**src/rtl/mem_arbiter.sv**
```systemverilog
// Single-owner round-robin arbiter serialising fetch, load/store and debug ports onto one fixed-latency RAM.
// Optional ARB_DEBUG_PRIO_EN: port 2 gets absolute priority; ports 0/1 round-robin on their own pointer.
module mem_arbiter #(
  parameter int AW      = 32,
  parameter int DW      = 32,
  parameter int MEM_LAT = 1
) (
  input  logic            clk,
  input  logic            rst,
  input  logic [2:0]      req,
  input  logic [2:0]      we,
  input  logic [3*AW-1:0] addr,
  input  logic [3*DW-1:0] wdata,
  output logic [2:0]      gnt,
  output logic [2:0]      done,
  output logic [DW-1:0]   rdata,
  output logic            busy,
  output logic [1:0]      owner,
  output logic            mem_en,
  output logic            mem_we,
  output logic [AW-1:0]   mem_addr,
  output logic [DW-1:0]   mem_wdata,
  input  logic [DW-1:0]   mem_rdata
);

  if (MEM_LAT < 1 || MEM_LAT > 15) begin : g_lat_check
    $error("mem_arbiter: MEM_LAT must be within 1..15");
  end

  localparam logic [3:0] LAT_INIT = 4'(MEM_LAT);

  typedef enum logic [1:0] {
    S_IDLE,
    S_ACCESS,
    S_WAIT,
    S_RESP
  } state_t;

  state_t        state;
  state_t        state_nxt;
  logic [3:0]    lat_cnt;
  logic          lat_we;
  logic [1:0]    winner;
  logic          win_valid;
  logic [AW-1:0] port_addr  [3];
  logic [DW-1:0] port_wdata [3];

`ifdef ARB_DEBUG_PRIO_EN
  // Last of ports 0/1 to be granted; debug grants leave it untouched.
  logic rr01_last;
`endif

  for (genvar i = 0; i < 3; i++) begin : g_unpack
    assign port_addr[i]  = addr[i*AW +: AW];
    assign port_wdata[i] = wdata[i*DW +: DW];
  end

  // Winner search starts one past the previous owner.
  always_comb begin
    // NOTE: every combinational output gets a default first so no path can infer a latch.
    winner    = owner;
    win_valid = |req;
`ifdef ARB_DEBUG_PRIO_EN
    if (req[2])
      winner = 2'd2;
    else if (req[0] && req[1])
      winner = rr01_last ? 2'd0 : 2'd1;
    else if (req[1])
      winner = 2'd1;
    else
      winner = 2'd0;
`else
    case (owner)
      2'd0:    winner = req[1] ? 2'd1 : (req[2] ? 2'd2 : 2'd0);
      2'd1:    winner = req[2] ? 2'd2 : (req[0] ? 2'd0 : 2'd1);
      default: winner = req[0] ? 2'd0 : (req[1] ? 2'd1 : 2'd2);
    endcase
`endif
  end

  always_comb begin
    state_nxt = state;
    gnt       = 3'b000;
    done      = 3'b000;
    mem_en    = 1'b0;
    mem_we    = 1'b0;
    busy      = (state != S_IDLE);
    case (state)
      S_IDLE: begin
        if (win_valid) state_nxt = S_ACCESS;
      end
      S_ACCESS: begin
        mem_en    = 1'b1;
        mem_we    = lat_we;
        gnt       = 3'b001 << owner;
        state_nxt = S_WAIT;
      end
      S_WAIT: begin
        if (lat_cnt == 4'd1) state_nxt = S_RESP;
      end
      S_RESP: begin
        done      = 3'b001 << owner;
        state_nxt = S_IDLE;
      end
      default: state_nxt = S_IDLE;
    endcase
  end

  always_ff @(posedge clk) begin
    // NOTE: sequential state uses non-blocking assignments so every register samples pre-edge values.
    if (rst) begin
      state     <= S_IDLE;
      owner     <= 2'd2;
      lat_cnt   <= 4'd0;
      lat_we    <= 1'b0;
      mem_addr  <= '0;
      mem_wdata <= '0;
      rdata     <= '0;
`ifdef ARB_DEBUG_PRIO_EN
      rr01_last <= 1'b1;
`endif
    end else begin
      state <= state_nxt;
      case (state)
        S_IDLE: begin
          if (win_valid) begin
            owner     <= winner;
            lat_we    <= we[winner];
            mem_addr  <= port_addr[winner];
            mem_wdata <= port_wdata[winner];
`ifdef ARB_DEBUG_PRIO_EN
            if (winner != 2'd2) rr01_last <= winner[0];
`endif
          end
        end
        S_ACCESS: lat_cnt <= LAT_INIT;
        S_WAIT: begin
          lat_cnt <= lat_cnt - 4'd1;
          // RAM data is valid in the last wait cycle; writes keep the previous read value.
          if (lat_cnt == 4'd1 && !lat_we) rdata <= mem_rdata;
        end
        default: ;
      endcase
    end
  end

endmodule

```
**config.mk**
```make
export PLATFORM = asap7
export DESIGN_NAME = mem_arbiter
export DESIGN_NICKNAME = d
export VERILOG_FILES = /design/src/rtl/mem_arbiter.sv
export SDC_FILE = /design/constraint.sdc
export NUM_CORES = 1
export LEC_CHECK = 0
export BUFFER_PORTS_ARGS = -buffer_cell BUFx2_ASAP7_75t_R
export CAP_MARGIN = 20
export CORE_ASPECT_RATIO = 0.8
export CORE_MARGIN = 1
export CORE_UTILIZATION = 51
export CORNER = BC
export CTS_BUF_LIST = BUFx4_ASAP7_75t_R
export DETAILED_ROUTE_END_ITERATION = 7
export HOLD_SLACK_MARGIN = 5.0
export PLACE_DENSITY = 0.85
export REMOVE_ABC_BUFFERS = 1
export SETUP_SLACK_MARGIN = 40.0
export SYNTH_ARGS = -nofsm -noshare
export SYNTH_HDL_FRONTEND = slang
export SYNTH_SLANG_ARGS = --single-unit
```
**constraint.sdc**
```tcl
# times in ps, capacitances in fF
create_clock -name clk -period 260 [get_ports clk]
set_input_delay 78 -clock clk [delete_from_list [all_inputs] [get_ports clk]]
set_output_delay 78 -clock clk [all_outputs]
set_load 0.5 [all_outputs]
```
### Word level (Yosys, flattened, before mapping)

Index checks and enable logic that the tools add are counted.

* word-level logic and storage cells: 52
* register bits: 105
* bits of input ports: 232
* output and inout port bits: 107

* order comparisons: 2
* add/sub/neg operators: 1
* shift operators: 1
* equality and inequality tests: 7
* bitwise logic cells: 1
* reduce and logical (&&, ||, !) cells: 10
* mux-type cells: 23

Operators by type and width (count)
* $bmux W32 S2: 2
* $mux W32: 4
* $mux W2: 7
* $pmux W2 S4: 1
* $pmux W4 S2: 1
* $mux W3: 2
* $reduce_and A2 Y1: 3
* $eq A2 B1 Y1 const B: 2
* $eq A2 B2 Y1 const B: 2
* $eq A4 B1 Y1 const B: 1
* $logic_not A2 Y1: 2
* $mux W1: 4
* $ne A2 B2 Y1 const B: 2
* $pmux W2 S2: 1
* $reduce_bool A2 Y1: 2
* $sub A4 B1 Y4 const B: 1
* $ge A3 B3 Y1 const B: 1
* $lt A2 B3 Y1 const B: 1
* $not A2 Y3: 1
* $reduce_or A3 Y1: 1
* $shl A1 B2 Y3 const A: 1
* $bmux W1 S2: 1
* $logic_and A1 B1 Y1: 1
* $logic_not A1 Y1: 1

### Depth between registers and ports, before layout

Gate-level depths: netlist (run 1).

* depth in word-level cells: 7
* mapped depth: 8
* depth with buffers taken out: 5

### Worst setup path before layout (run 1)

OpenSTA, ideal clock, no wires.

* path kind: input port to flip-flop
* from: input req[1]
* to: register lat_we
* arrival: 204.1 ps
* setup time: 15.0 ps
* buffers on the path: 3
* stages: 7
* slack: 40.9 ps
* data required time: 245.0 ps
* path through: BUFx6f -> OR3x1 -> AND3x2 -> AND3x1 -> BUFx3 -> BUFx4f -> AO21x2

* word-level cells in the longest chain between the ends: 5
* elaborated cells on any way between the ends: 8
* classes of those cells: 6 x mux; 2 x reduce/logical

Ends and longest elaborated chain
* from (decl): line 10 `input logic [2:0] req,`
* $mux W2 (2 in a row): line 76 `default: winner = req[0] ? 2'd0 : (req[1] ? 2'd1 : 2'd2);`
* $pmux W2 S2: line 73 `case (owner)`
* $bmux W1 S2: line 128 `lat_we <= we[winner];`
* $mux W1 (not written as such): line 128
* to (signal assigned): line 128
* to (decl): line 42 `logic lat_we;`

Several ways; a longest one is shown, not always the timed one. The select of a mux whose other input is x is not followed.
A chain may end at the register's enable or synchronous reset.

### Worst setup path after layout (run 1)

* from: register state[0]
* to: output gnt[1]

* word-level cells in the longest chain between the ends: 2

Ends and longest elaborated chain
* from (decl): line 39 `state_t state;`
* from (signal assigned): line 123 `state <= state_nxt;`
* $eq A2 B1 Y1: line 88 `case (state)`
* $mux W3: line 88
* to (decl): line 14 `output logic [2:0] gnt,`

No other way between the ends.

==> results.toml, run 1 <==
[floorplan]
row_count = 46
ios = 339
core_area_um2 = 196
die_w_um = 17.8
die_h_um = 14.7
start_util_pct = 52.1
die_area_um2 = 261

[worst_setup_path]
critPathMaxFanout = 5
crit_type = "flip-flop to output pin"
arrival_ps = 156
cp_slowest_cell = "DFFHQNx2"
path_cells = "INVx2 -> AND2x4 -> AND3x1 -> BUFx3"
path_buf_inv = 2
crit_required_ps = 182
critical_path.max_stage_delay_ps = 49
timing.critical_path.to_type = "output pin"
regToRegSetupSlack_ps = 44
start_kind = "flip-flop"
crit_family = "flip-flops"

[detailed_routing]
wl_m2_um = 967
dr.first_iter.drc_count = 265
post_drt_wl_per_cell_um = 2.44
ant_nets = 0
vias = 9918
routed-wl-m3_um = 1400
drc = 0
wl_m4_um = 589
first_pass_iters = 5
wl_um = 3140
vias_per_cell = 7.72

[finish]
nNetsFinal = 1420
antennaDiodeCount = 0
mostFrequentLayoutCells = "329 x BUFx2, 173 x AO21x1, 103 x INVx1"
nFillCells = 1059
drive_above_1_share_pct = 43.7
layout_commonest_cell = "BUFx2"
area_growth_pct = 25.4
final-instance-count-excl-fill = 1284

[yosys]
synthArstFlopShare_pct = 0
yosysWarnings = 1
synth.avg_cell_area_um2 = 0.115
syn_area_um2 = 102
ys.flop_type = "DFFHQNx1"
ys_seq_area_share_pct = 30.0
ys_ff_latch = 105
synth_cell_type_count = 28
syn_inst = 888

[sta]
post-route-period-util_pct = 90.2
slew_headroom_pct = 63.6
fmax_mhz = 4270
finalHoldViolations = 0
whs_ps = 44.8
skew_ps = 4.08
period_needed_ps = 234
rsz0062_at_grt = "yes"
tightest_slew_ps = 117
setup_viol = 0
drv_slew = 0
finalSetupTns_ps = 0

[grt]
grt_max_degree = 59
m4_usage_pct = 8.34
grt_pass1_wl_um = 4710
grt_util_m2_pct = 29.5
grt_pass1_vias = 9245
grt_overflow = 0
top_usage_layer = "M2"
m3_usage_pct = 26.4
gr-usage-all-layers_pct = 14.0

[place]
gp_congestion = 0.578
hpwl_um = 2280
placed_cells = 1254
port_buffers = 338

[clocking]
cts_htree_levels = 3
path_clk_slew_ps = 24
cts_inserted_buffers = 9
cts_tree = "done"
clock_path_buffers = 2
clock_latency_ps = 51
cts.sinks = 105
cts_root_buf = "BUFx4"

[status]
status = "finished, final reports clean"

[power]
seqPwrFrac_pct = 42.1
swShare_pct = 33.2
p_comb_share_pct = 41.5
p_clk_share_pct = 16.4
cellInternalPower_mw = 1.27
total_leakage_power_nw = 80.1
ir_drop_v = 0.00648
switching_power_mw = 0.631
power.density_mw_per_mm2 = 14800

[flow_run]
drv_cap = 0

[hold_path]
min-delay-path-class = "input port to flip-flop"
[registers in the layout (all words and copies together), names as in the netlist]
register	count
lat_cnt	4
lat_we	1
mem_addr	32
mem_wdata	32
owner	2
rdata	32
state	2
[cell type report]
type	instances	area, um^2	share of cell area [%]
repair buffers	383	29.9	23.4
multi-input cells	581	58.5	45.7
clock inverters	6	0.452	0.353
clock buffers	9	0.919	0.717
inverters	107	4.78	3.74
flip-flops and latches	105	30.7	24.0
repair inverters	1	0.0583	0.0456
well taps	92	2.68	2.10
[through the flow]
stage                     setup WS, ps  utilization, %  instance area (um^2)  power [mW]
after detailed placement          3.47            63.4                   124        1.57
after CTS                         25.9            65.1                   128        1.89
after floorplan                   -167               -                  93.4        1.29
final                             25.6            65.4                   128        1.90
after global placement            6.31            63.4                   124        1.56
after global routing              20.9            65.4                   128        1.95
[synth_stat cells (2+ instances only)]
cell / number / area (um^2)
AND2x2: 6 / 0.525
AND3x1: 77 / 6.74
AND3x2: 2 / 0.204
AND4x1: 3 / 0.306
AO21x1: 173 / 15.1
AO21x2: 61 / 6.23
AO22x1: 64 / 8.40
AO32x1: 66 / 7.70
AOI21x1: 2 / 0.233
BUFx2: 64 / 4.67
BUFx3: 6 / 0.525
BUFx4f: 5 / 0.583
BUFx6f: 20 / 2.92
DFFHQNx1: 105 / 30.6
INVx1: 105 / 4.59
NAND2x1: 12 / 1.05
NOR2x1: 70 / 6.12
OA211x2: 34 / 3.97
OA21x2: 2 / 0.204
OR3x1: 3 / 0.262
[logic make-up (layout without fill, tap and decap cells)]
logic type             Yosys count  after routing  share of synthesized area, %
XOR/XNOR                         1              1                         0.157
AND/OR/NAND/NOR                175            175                          15.1
flip-flops                     105            105                          30.0
buffers and inverters          202            506                          13.2
AO/OA/AOI/OAI                  405            405                          41.6
[path summary, 6_finish.rpt]
check | start | end | depth (start not counted)
setup reg to reg | owner[1] | mem_wdata[25] | 7
setup / recovery | state[0] | gnt[1] | 4
hold reg to reg | lat_cnt[2] | lat_cnt[2] | 2
hold / removal | mem_rdata[17] | rdata[17] | 2
[worst register-to-register path, delay by kind of cell (launching register included)]
kind | cells | stage delay (ps)
compound gates | 3 | 78
simple gates | 2 | 35
buf+inv | 2 | 47
flops | 1 | 56
[metal layers]
metal,vias up,share of wire (%)
M1,3790,-
M2,4984,31
M3,972,45
M4,172,19
M5,0,5.7
M6,0,0
M7,-,0
[power by group through the flow]
stage	Clock, mW	Combinational [mW]	Sequential [mW]
floorplan	0	0.463	0.824
global placement	0	0.737	0.824
detailed placement	0	0.742	0.825
CTS	0.312	0.778	0.799
global route	0.324	0.821	0.804
finish	0.311	0.788	0.799
[repair_timing]
item,CTS,global route
hold buffers,0,0
cloned,1,0
pin swaps,6,2
gates resized for setup,27,10
setup buffers,14,0
setup endpoints to repair,32,72
Power figures use the tool's default switching activity.
==> run 2: changes to the inputs <==
--- a/config.mk
+++ b/config.mk
@@ -15,8 +15,8 @@
 export DETAILED_ROUTE_END_ITERATION = 7
 export HOLD_SLACK_MARGIN = 5.0
 export PLACE_DENSITY = 0.85
-export REMOVE_ABC_BUFFERS = 1
 export SETUP_SLACK_MARGIN = 40.0
+export SLEW_MARGIN = 10
 export SYNTH_ARGS = -nofsm -noshare
 export SYNTH_HDL_FRONTEND = slang
 export SYNTH_SLANG_ARGS = --single-unit
==> constraint.sdc (replaced) <==
# times in ps, capacitances in fF
create_clock -name clk -period 300 [get_ports clk]
set_input_delay 90 -clock clk [delete_from_list [all_inputs] [get_ports clk]]
set_output_delay 90 -clock clk [all_outputs]
set_load 0.5 [all_outputs]
==> run 2 against run 1 <==
Net effect:
- sequential share of layout area rose by 0.54 points
- sequential power fell by 13%
- worst hold slack better by 11 ps
- wire length is 5.0% lower
- combinational power fell by 18%
- via count up 0.44%
==> results.toml, run 2 (synthesis results as in run 1) <==
[status]
status = "finished, final reports clean"

[finish]
postLayoutCellArea_um2 = 125
reg_top3 = "mem_addr (32), mem_wdata (32), rdata (32)"
mostFrequentLayoutCells = "338 x BUFx2, 173 x AO21x1, 104 x INVx1"
nFillCells = 1085
fin_util_pct = 63.9
nNetsFinal = 1403
final-instance-count-excl-fill = 1266
layout_commonest_cell = "BUFx2"
drive_above_1_share_pct = 42.3
multi_input_area_um2 = 58.1
area_growth_pct = 22.6
antennaDiodeCount = 0
seq_area_um2 = 30.7

[power]
ir_drop_v = 0.00488
power.density_mw_per_mm2 = 12900
total_power_mw = 1.61
total_leakage_power_nw = 76.7

[detailed_routing]
wl_um = 2980
dr.first_iter.drc_count = 324
first_pass_iters = 4
vias_per_cell = 7.87
vias = 9962
post_drt_wl_per_cell_um = 2.36
drc = 0
ant_nets = 0

[clocking]
cts.sinks = 105
clock_path_buffers = 2
cts_tree = "done"
clock_latency_ps = 51
cts_htree_levels = 3
cts_root_buf = "BUFx4"
cts_hold_buf = 0
cts_inserted_buffers = 9
path_clk_slew_ps = 24

[worst_setup_path]
start_kind = "flip-flop"
critPathMaxFanout = 8
crit_type = "flip-flop to output pin"
arrival_ps = 163
r2r_end = "rdata[8]"
timing.critical_path.to_type = "output pin"
worstSetupEndpoint = "done[1]"
rr_startpoint = "state[1]"
crit_required_ps = 210
r2r_cells = 5
crit_start = "owner[0]"
regToRegSetupSlack_ps = 68

[floorplan]
core_area_um2 = 196
die_h_um = 14.7
die_area_um2 = 261
die_w_um = 17.8
row_count = 46
ios = 339
start_util_pct = 52.1

[grt]
grt_overflow = 0
gr-usage-all-layers_pct = 13.3
grt_pass1_wl_um = 4530
grt_max_degree = 66
grt_pass1_vias = 9153

[sta]
drv_slew = 0
setup_ws_ps = 47.1
post-route-period-util_pct = 84.3
tightest_slew_ps = 170
rsz0062_at_grt = "no"
period_needed_ps = 253
setup_viol = 0
finalSetupTns_ps = 0
skew_ps = 4.14
whs_ps = 55.7
fmax_mhz = 3950
finalHoldViolations = 0
slew_headroom_pct = 47.0

[place]
port_buffers = 338
hpwl_um = 2150
pre_cts_slack_ps = 37.6
dpl-instance-area_um2 = 123
placed_cells = 1247
gp_congestion = 0.607

[yosys]
syn-num-nets = 1120

[hold_path]
min-delay-path-class = "flip-flop to flip-flop"

[flow_run]
drv_cap = 0
==> run 2: worst min-delay path by stage <==
| stage | start | to | slack, ps | cells past startpoint |
|---|---|---|---|---|
| CTS | mem_rdata[5] | rdata[5] | 55 | 2 |
| detailed placement | lat_cnt[2] | lat_cnt[2] | 55 | 2 |
| finish | lat_cnt[2] | lat_cnt[3] | 56 | 2 |
| global route | mem_rdata[10] | rdata[10] | 53 | 2 |
| floorplan | lat_cnt[2] | lat_cnt[2] | 52 | 2 |
| global placement | lat_cnt[2] | lat_cnt[2] | 55 | 2 |
==> run 2: critical path, cell delays in order (launching register included) <==
cell	delay (ps)
DFFHQNx2	60
INVx2	18
AND3x1	21
BUFx2	13
==> run 2: metal layers <==
layer	up-vias	wire [um]	part of all wire [%]	global-route usage, %
M1	3755	-	-	-
M2	4953	921	31	28.1
M3	1019	1310	44	24.7
M4	235	496	17	6.16
M5	0	258	8.7	6.44
M6	0	0	0	0
M7	-	0	0	0
==> run 2: report_power, final <==
| group | switching (mW) | internal (mW) |
|---|---|---|
| clock | 0.184 | 0.0899 |
| combinational | 0.295 | 0.349 |
| sequential | 0.0511 | 0.641 |
==> run 2: what timing repair did <==
item	CTS	global route
resized for setup	2	1
pin swaps	0	0
endpoints found under the setup margin	7	4
setup buffers	4	1
==> run 2: area by class of cell <==
type	instances	area share, %
clock buffers	10	0.815
clock inverters	4	0.303
inverters	107	3.80
multi-input cells	581	46.4
flip-flops and latches	105	24.5
well taps	92	2.14
repair buffers	367	22.0
==> run 3: changes to the inputs <==
--- a/config.mk
+++ b/config.mk
@@ -5,6 +5,7 @@
 export SDC_FILE = /design/constraint.sdc
 export NUM_CORES = 1
 export LEC_CHECK = 0
+export ABC_AREA = 1
 export BUFFER_PORTS_ARGS = -buffer_cell BUFx2_ASAP7_75t_R
 export CAP_MARGIN = 20
 export CORE_ASPECT_RATIO = 0.8
@@ -14,7 +15,7 @@
 export CTS_BUF_LIST = BUFx4_ASAP7_75t_R
 export DETAILED_ROUTE_END_ITERATION = 7
 export HOLD_SLACK_MARGIN = 5.0
-export PLACE_DENSITY = 0.85
+export PLACE_DENSITY = 0.84
 export SETUP_SLACK_MARGIN = 40.0
 export SLEW_MARGIN = 10
 export SYNTH_ARGS = -nofsm -noshare
==> constraint.sdc (replaced) <==
# times in ps, capacitances in fF
create_clock -name clk -period 245 [get_ports clk]
set_input_delay 73.5 -clock clk [delete_from_list [all_inputs] [get_ports clk]]
set_output_delay 73.5 -clock clk [all_outputs]
set_load 0.5 [all_outputs]
==> run 3 against run 2 <==
Net effect:
- clock power rose by 42%
- clock skew increased by 1.2 ps
- synthesized cell count is 4.4% higher
- total power increased by 59%
- largest power group is now combinational logic
==> results.toml, run 3 <==
[worst_setup_path]
crit_family = "flip-flops"
path_buf_inv = 3
start_kind = "flip-flop"
timing.critical_path.to_type = "output pin"
rr_startpoint = "owner[1]"
r2r_end = "mem_addr[3]"
worstSetupEndpoint = "gnt[0]"
crit_start = "state[1]"
critPathMaxFanout = 4
crit_type = "flip-flop to output pin"
r2r_cells = 10
cp.depth = 5
crit_path_frequent_cell = "BUFx3"
critical_path.max_stage_delay_ps = 47
arrival_ps = 167
crit_required_ps = 172
cp_slowest_cell = "DFFHQNx2"
path_cells = "BUFx3 -> NAND2x2 -> INVx2 -> AND3x1 -> BUFx3"
regToRegSetupSlack_ps = 26

[place]
hpwl_um = 2240
dpl-instance-area_um2 = 136
pre_cts_slack_ps = 7.55
port_buffers = 338
placed_cells = 1324
gp_congestion = 0.560

[finish]
mostFrequentLayoutCells = "327 x BUFx2, 236 x INVx1, 199 x AOI21x1"
layout_commonest_cell = "BUFx2"
drive_above_1_share_pct = 39.1
reg_top3 = "mem_addr (32), mem_wdata (32), rdata (32)"
postLayoutCellArea_um2 = 149
nNetsFinal = 1537
antennaDiodeCount = 0
area_growth_pct = 35.3
final-instance-count-excl-fill = 1406
nFillCells = 983

[sta]
setup_ws_ps = 4.31
slew_headroom_pct = 63.0
setup_viol = 0
period_needed_ps = 241
skew_ps = 5.34
post-route-period-util_pct = 98.2
finalHoldViolations = 0
tightest_slew_ps = 118
fmax_mhz = 4150
drv_slew = 0
whs_ps = 32.3
rsz0062_at_grt = "yes"

[grt]
gr-usage-all-layers_pct = 12.3
grt_pass1_vias = 8944
grt_overflow = 0
grt_pass1_wl_um = 4460
grt_max_degree = 67

[floorplan]
die_w_um = 18.5
die_area_um2 = 280
core_area_um2 = 213
start_util_pct = 51.9
row_count = 48
ios = 339
die_h_um = 15.2

[power]
ir_drop_v = 0.00694
total_leakage_power_nw = 83.6
power.density_mw_per_mm2 = 17100

[clocking]
cts.sinks = 105
cts_htree_levels = 3
clock_latency_ps = 53
path_clk_slew_ps = 29
cts_tree = "done"
clock_path_buffers = 2
cts_inserted_buffers = 9
cts_hold_buf = 0
cts_root_buf = "BUFx4"

[flow_run]
drv_cap = 0

[yosys]
syn_inst = 927
synth_top_area_share_pct = 27.7
ys_seq_area_share_pct = 27.7
synth_cell_type_count = 27
synth_area_leaders = "DFFHQNx1 28%, AOI21x1 21%, INVx1 9.5%"
synth.avg_cell_area_um2 = 0.119
synthArstFlopShare_pct = 0
post-synth-top-count-cell = "INVx1"
ys.flop_type = "DFFHQNx1"
yosysTopAreaCell = "DFFHQNx1"
ys_ff_latch = 105
syn_area_um2 = 110
yosysWarnings = 1
synthTopCellsByCount = "239 x INVx1, 199 x AOI21x1, 105 x DFFHQNx1"
syn-num-nets = 1159

[detailed_routing]
wl_um = 3100
first_pass_iters = 3
vias = 9523
drc = 0
vias_per_cell = 6.77
dr.first_iter.drc_count = 109
post_drt_wl_per_cell_um = 2.20
ant_nets = 0

[hold_path]
min_from = "mem_rdata[26]"
whs_path_depth = 3
min-delay-path-class = "input port to flip-flop"

[status]
status = "finished, final reports clean"
[run 3: cell count changes after synthesis, sizes merged, moves of 20 or more]
cell,before,now
BUF,95,75
AO21,234,69
NOR2,70,42
AOI21,2,199
AO32,66,0
AOI211,1,32
OAI21,0,66
AND3,79,7
INV,107,244
OA211,34,0
NOR3,0,65
AO22,64,0
[run 3: report_power, final]
| group | switching, mW | internal [mW] |
|---|---|---|
| Sequential | 0.0653 | 0.808 |
| Combinational | 0.639 | 0.655 |
| Clock | 0.270 | 0.120 |
[run 3: layout make-up]
type | instances | area, um^2 | area share [%]
flip-flops and latches | 105 | 30.7 | 20.5
well taps | 96 | 2.80 | 1.87
clock buffers | 9 | 0.919 | 0.614
multi-input cells | 503 | 61.3 | 41.0
repair buffers | 442 | 41.8 | 28.0
inverters | 244 | 10.9 | 7.32
clock inverters | 7 | 1.02 | 0.683
[run 3: worst min path at each step]
| stage | end | slack (ps) |
|---|---|---|
| floorplan | rdata[10] | 39 |
| global placement | rdata[21] | 40 |
| detailed placement | rdata[26] | 40 |
| CTS | rdata[26] | 31 |
| global route | rdata[22] | 30 |
| finish | rdata[26] | 32 |
[run 3: routing by layer]
layer	global-route usage [%]	up-vias	routed length, um
M1	-	3700	-
M2	27.3	4816	1080
M3	22.5	788	1380
M4	5.14	213	413
M5	5.24	4	216
M6	0	2	0
M7	0.103	-	2
[run 3: logic make-up after synthesis]
| group | share of synthesized area [%] |
|---|---|
| AND/OR/NAND/NOR | 16.1 |
| buffers and inverters | 17.0 |
| XOR/XNOR | 0.145 |
| flip-flops | 27.7 |
| AO/OA/AOI/OAI | 39.1 |
[run 3: worst register-to-register path, delay by kind of cell (launching register included)]
family / cells / stage delay [ps]
buf+inv: 6 / 84
flops: 1 / 54
compound gates: 3 / 47
simple gates: 1 / 26
[run 3: metrics by stage]
stage	power, mW	util [%]	setup TNS (ps)
floorplan	1.64	-	0
global placement	1.90	63.8	0
detailed placement	1.91	63.8	0
CTS	2.33	65.7	0
global route	2.63	70.3	-5.37
finish	2.56	70.3	0
[run 3: repair_timing]
action / in CTS / in global routing
pin swaps: 5 / 31
cloned: 0 / 17
setup buffers: 14 / 35
resized for setup: 32 / 67
endpoints found under the setup margin: 78 / 101
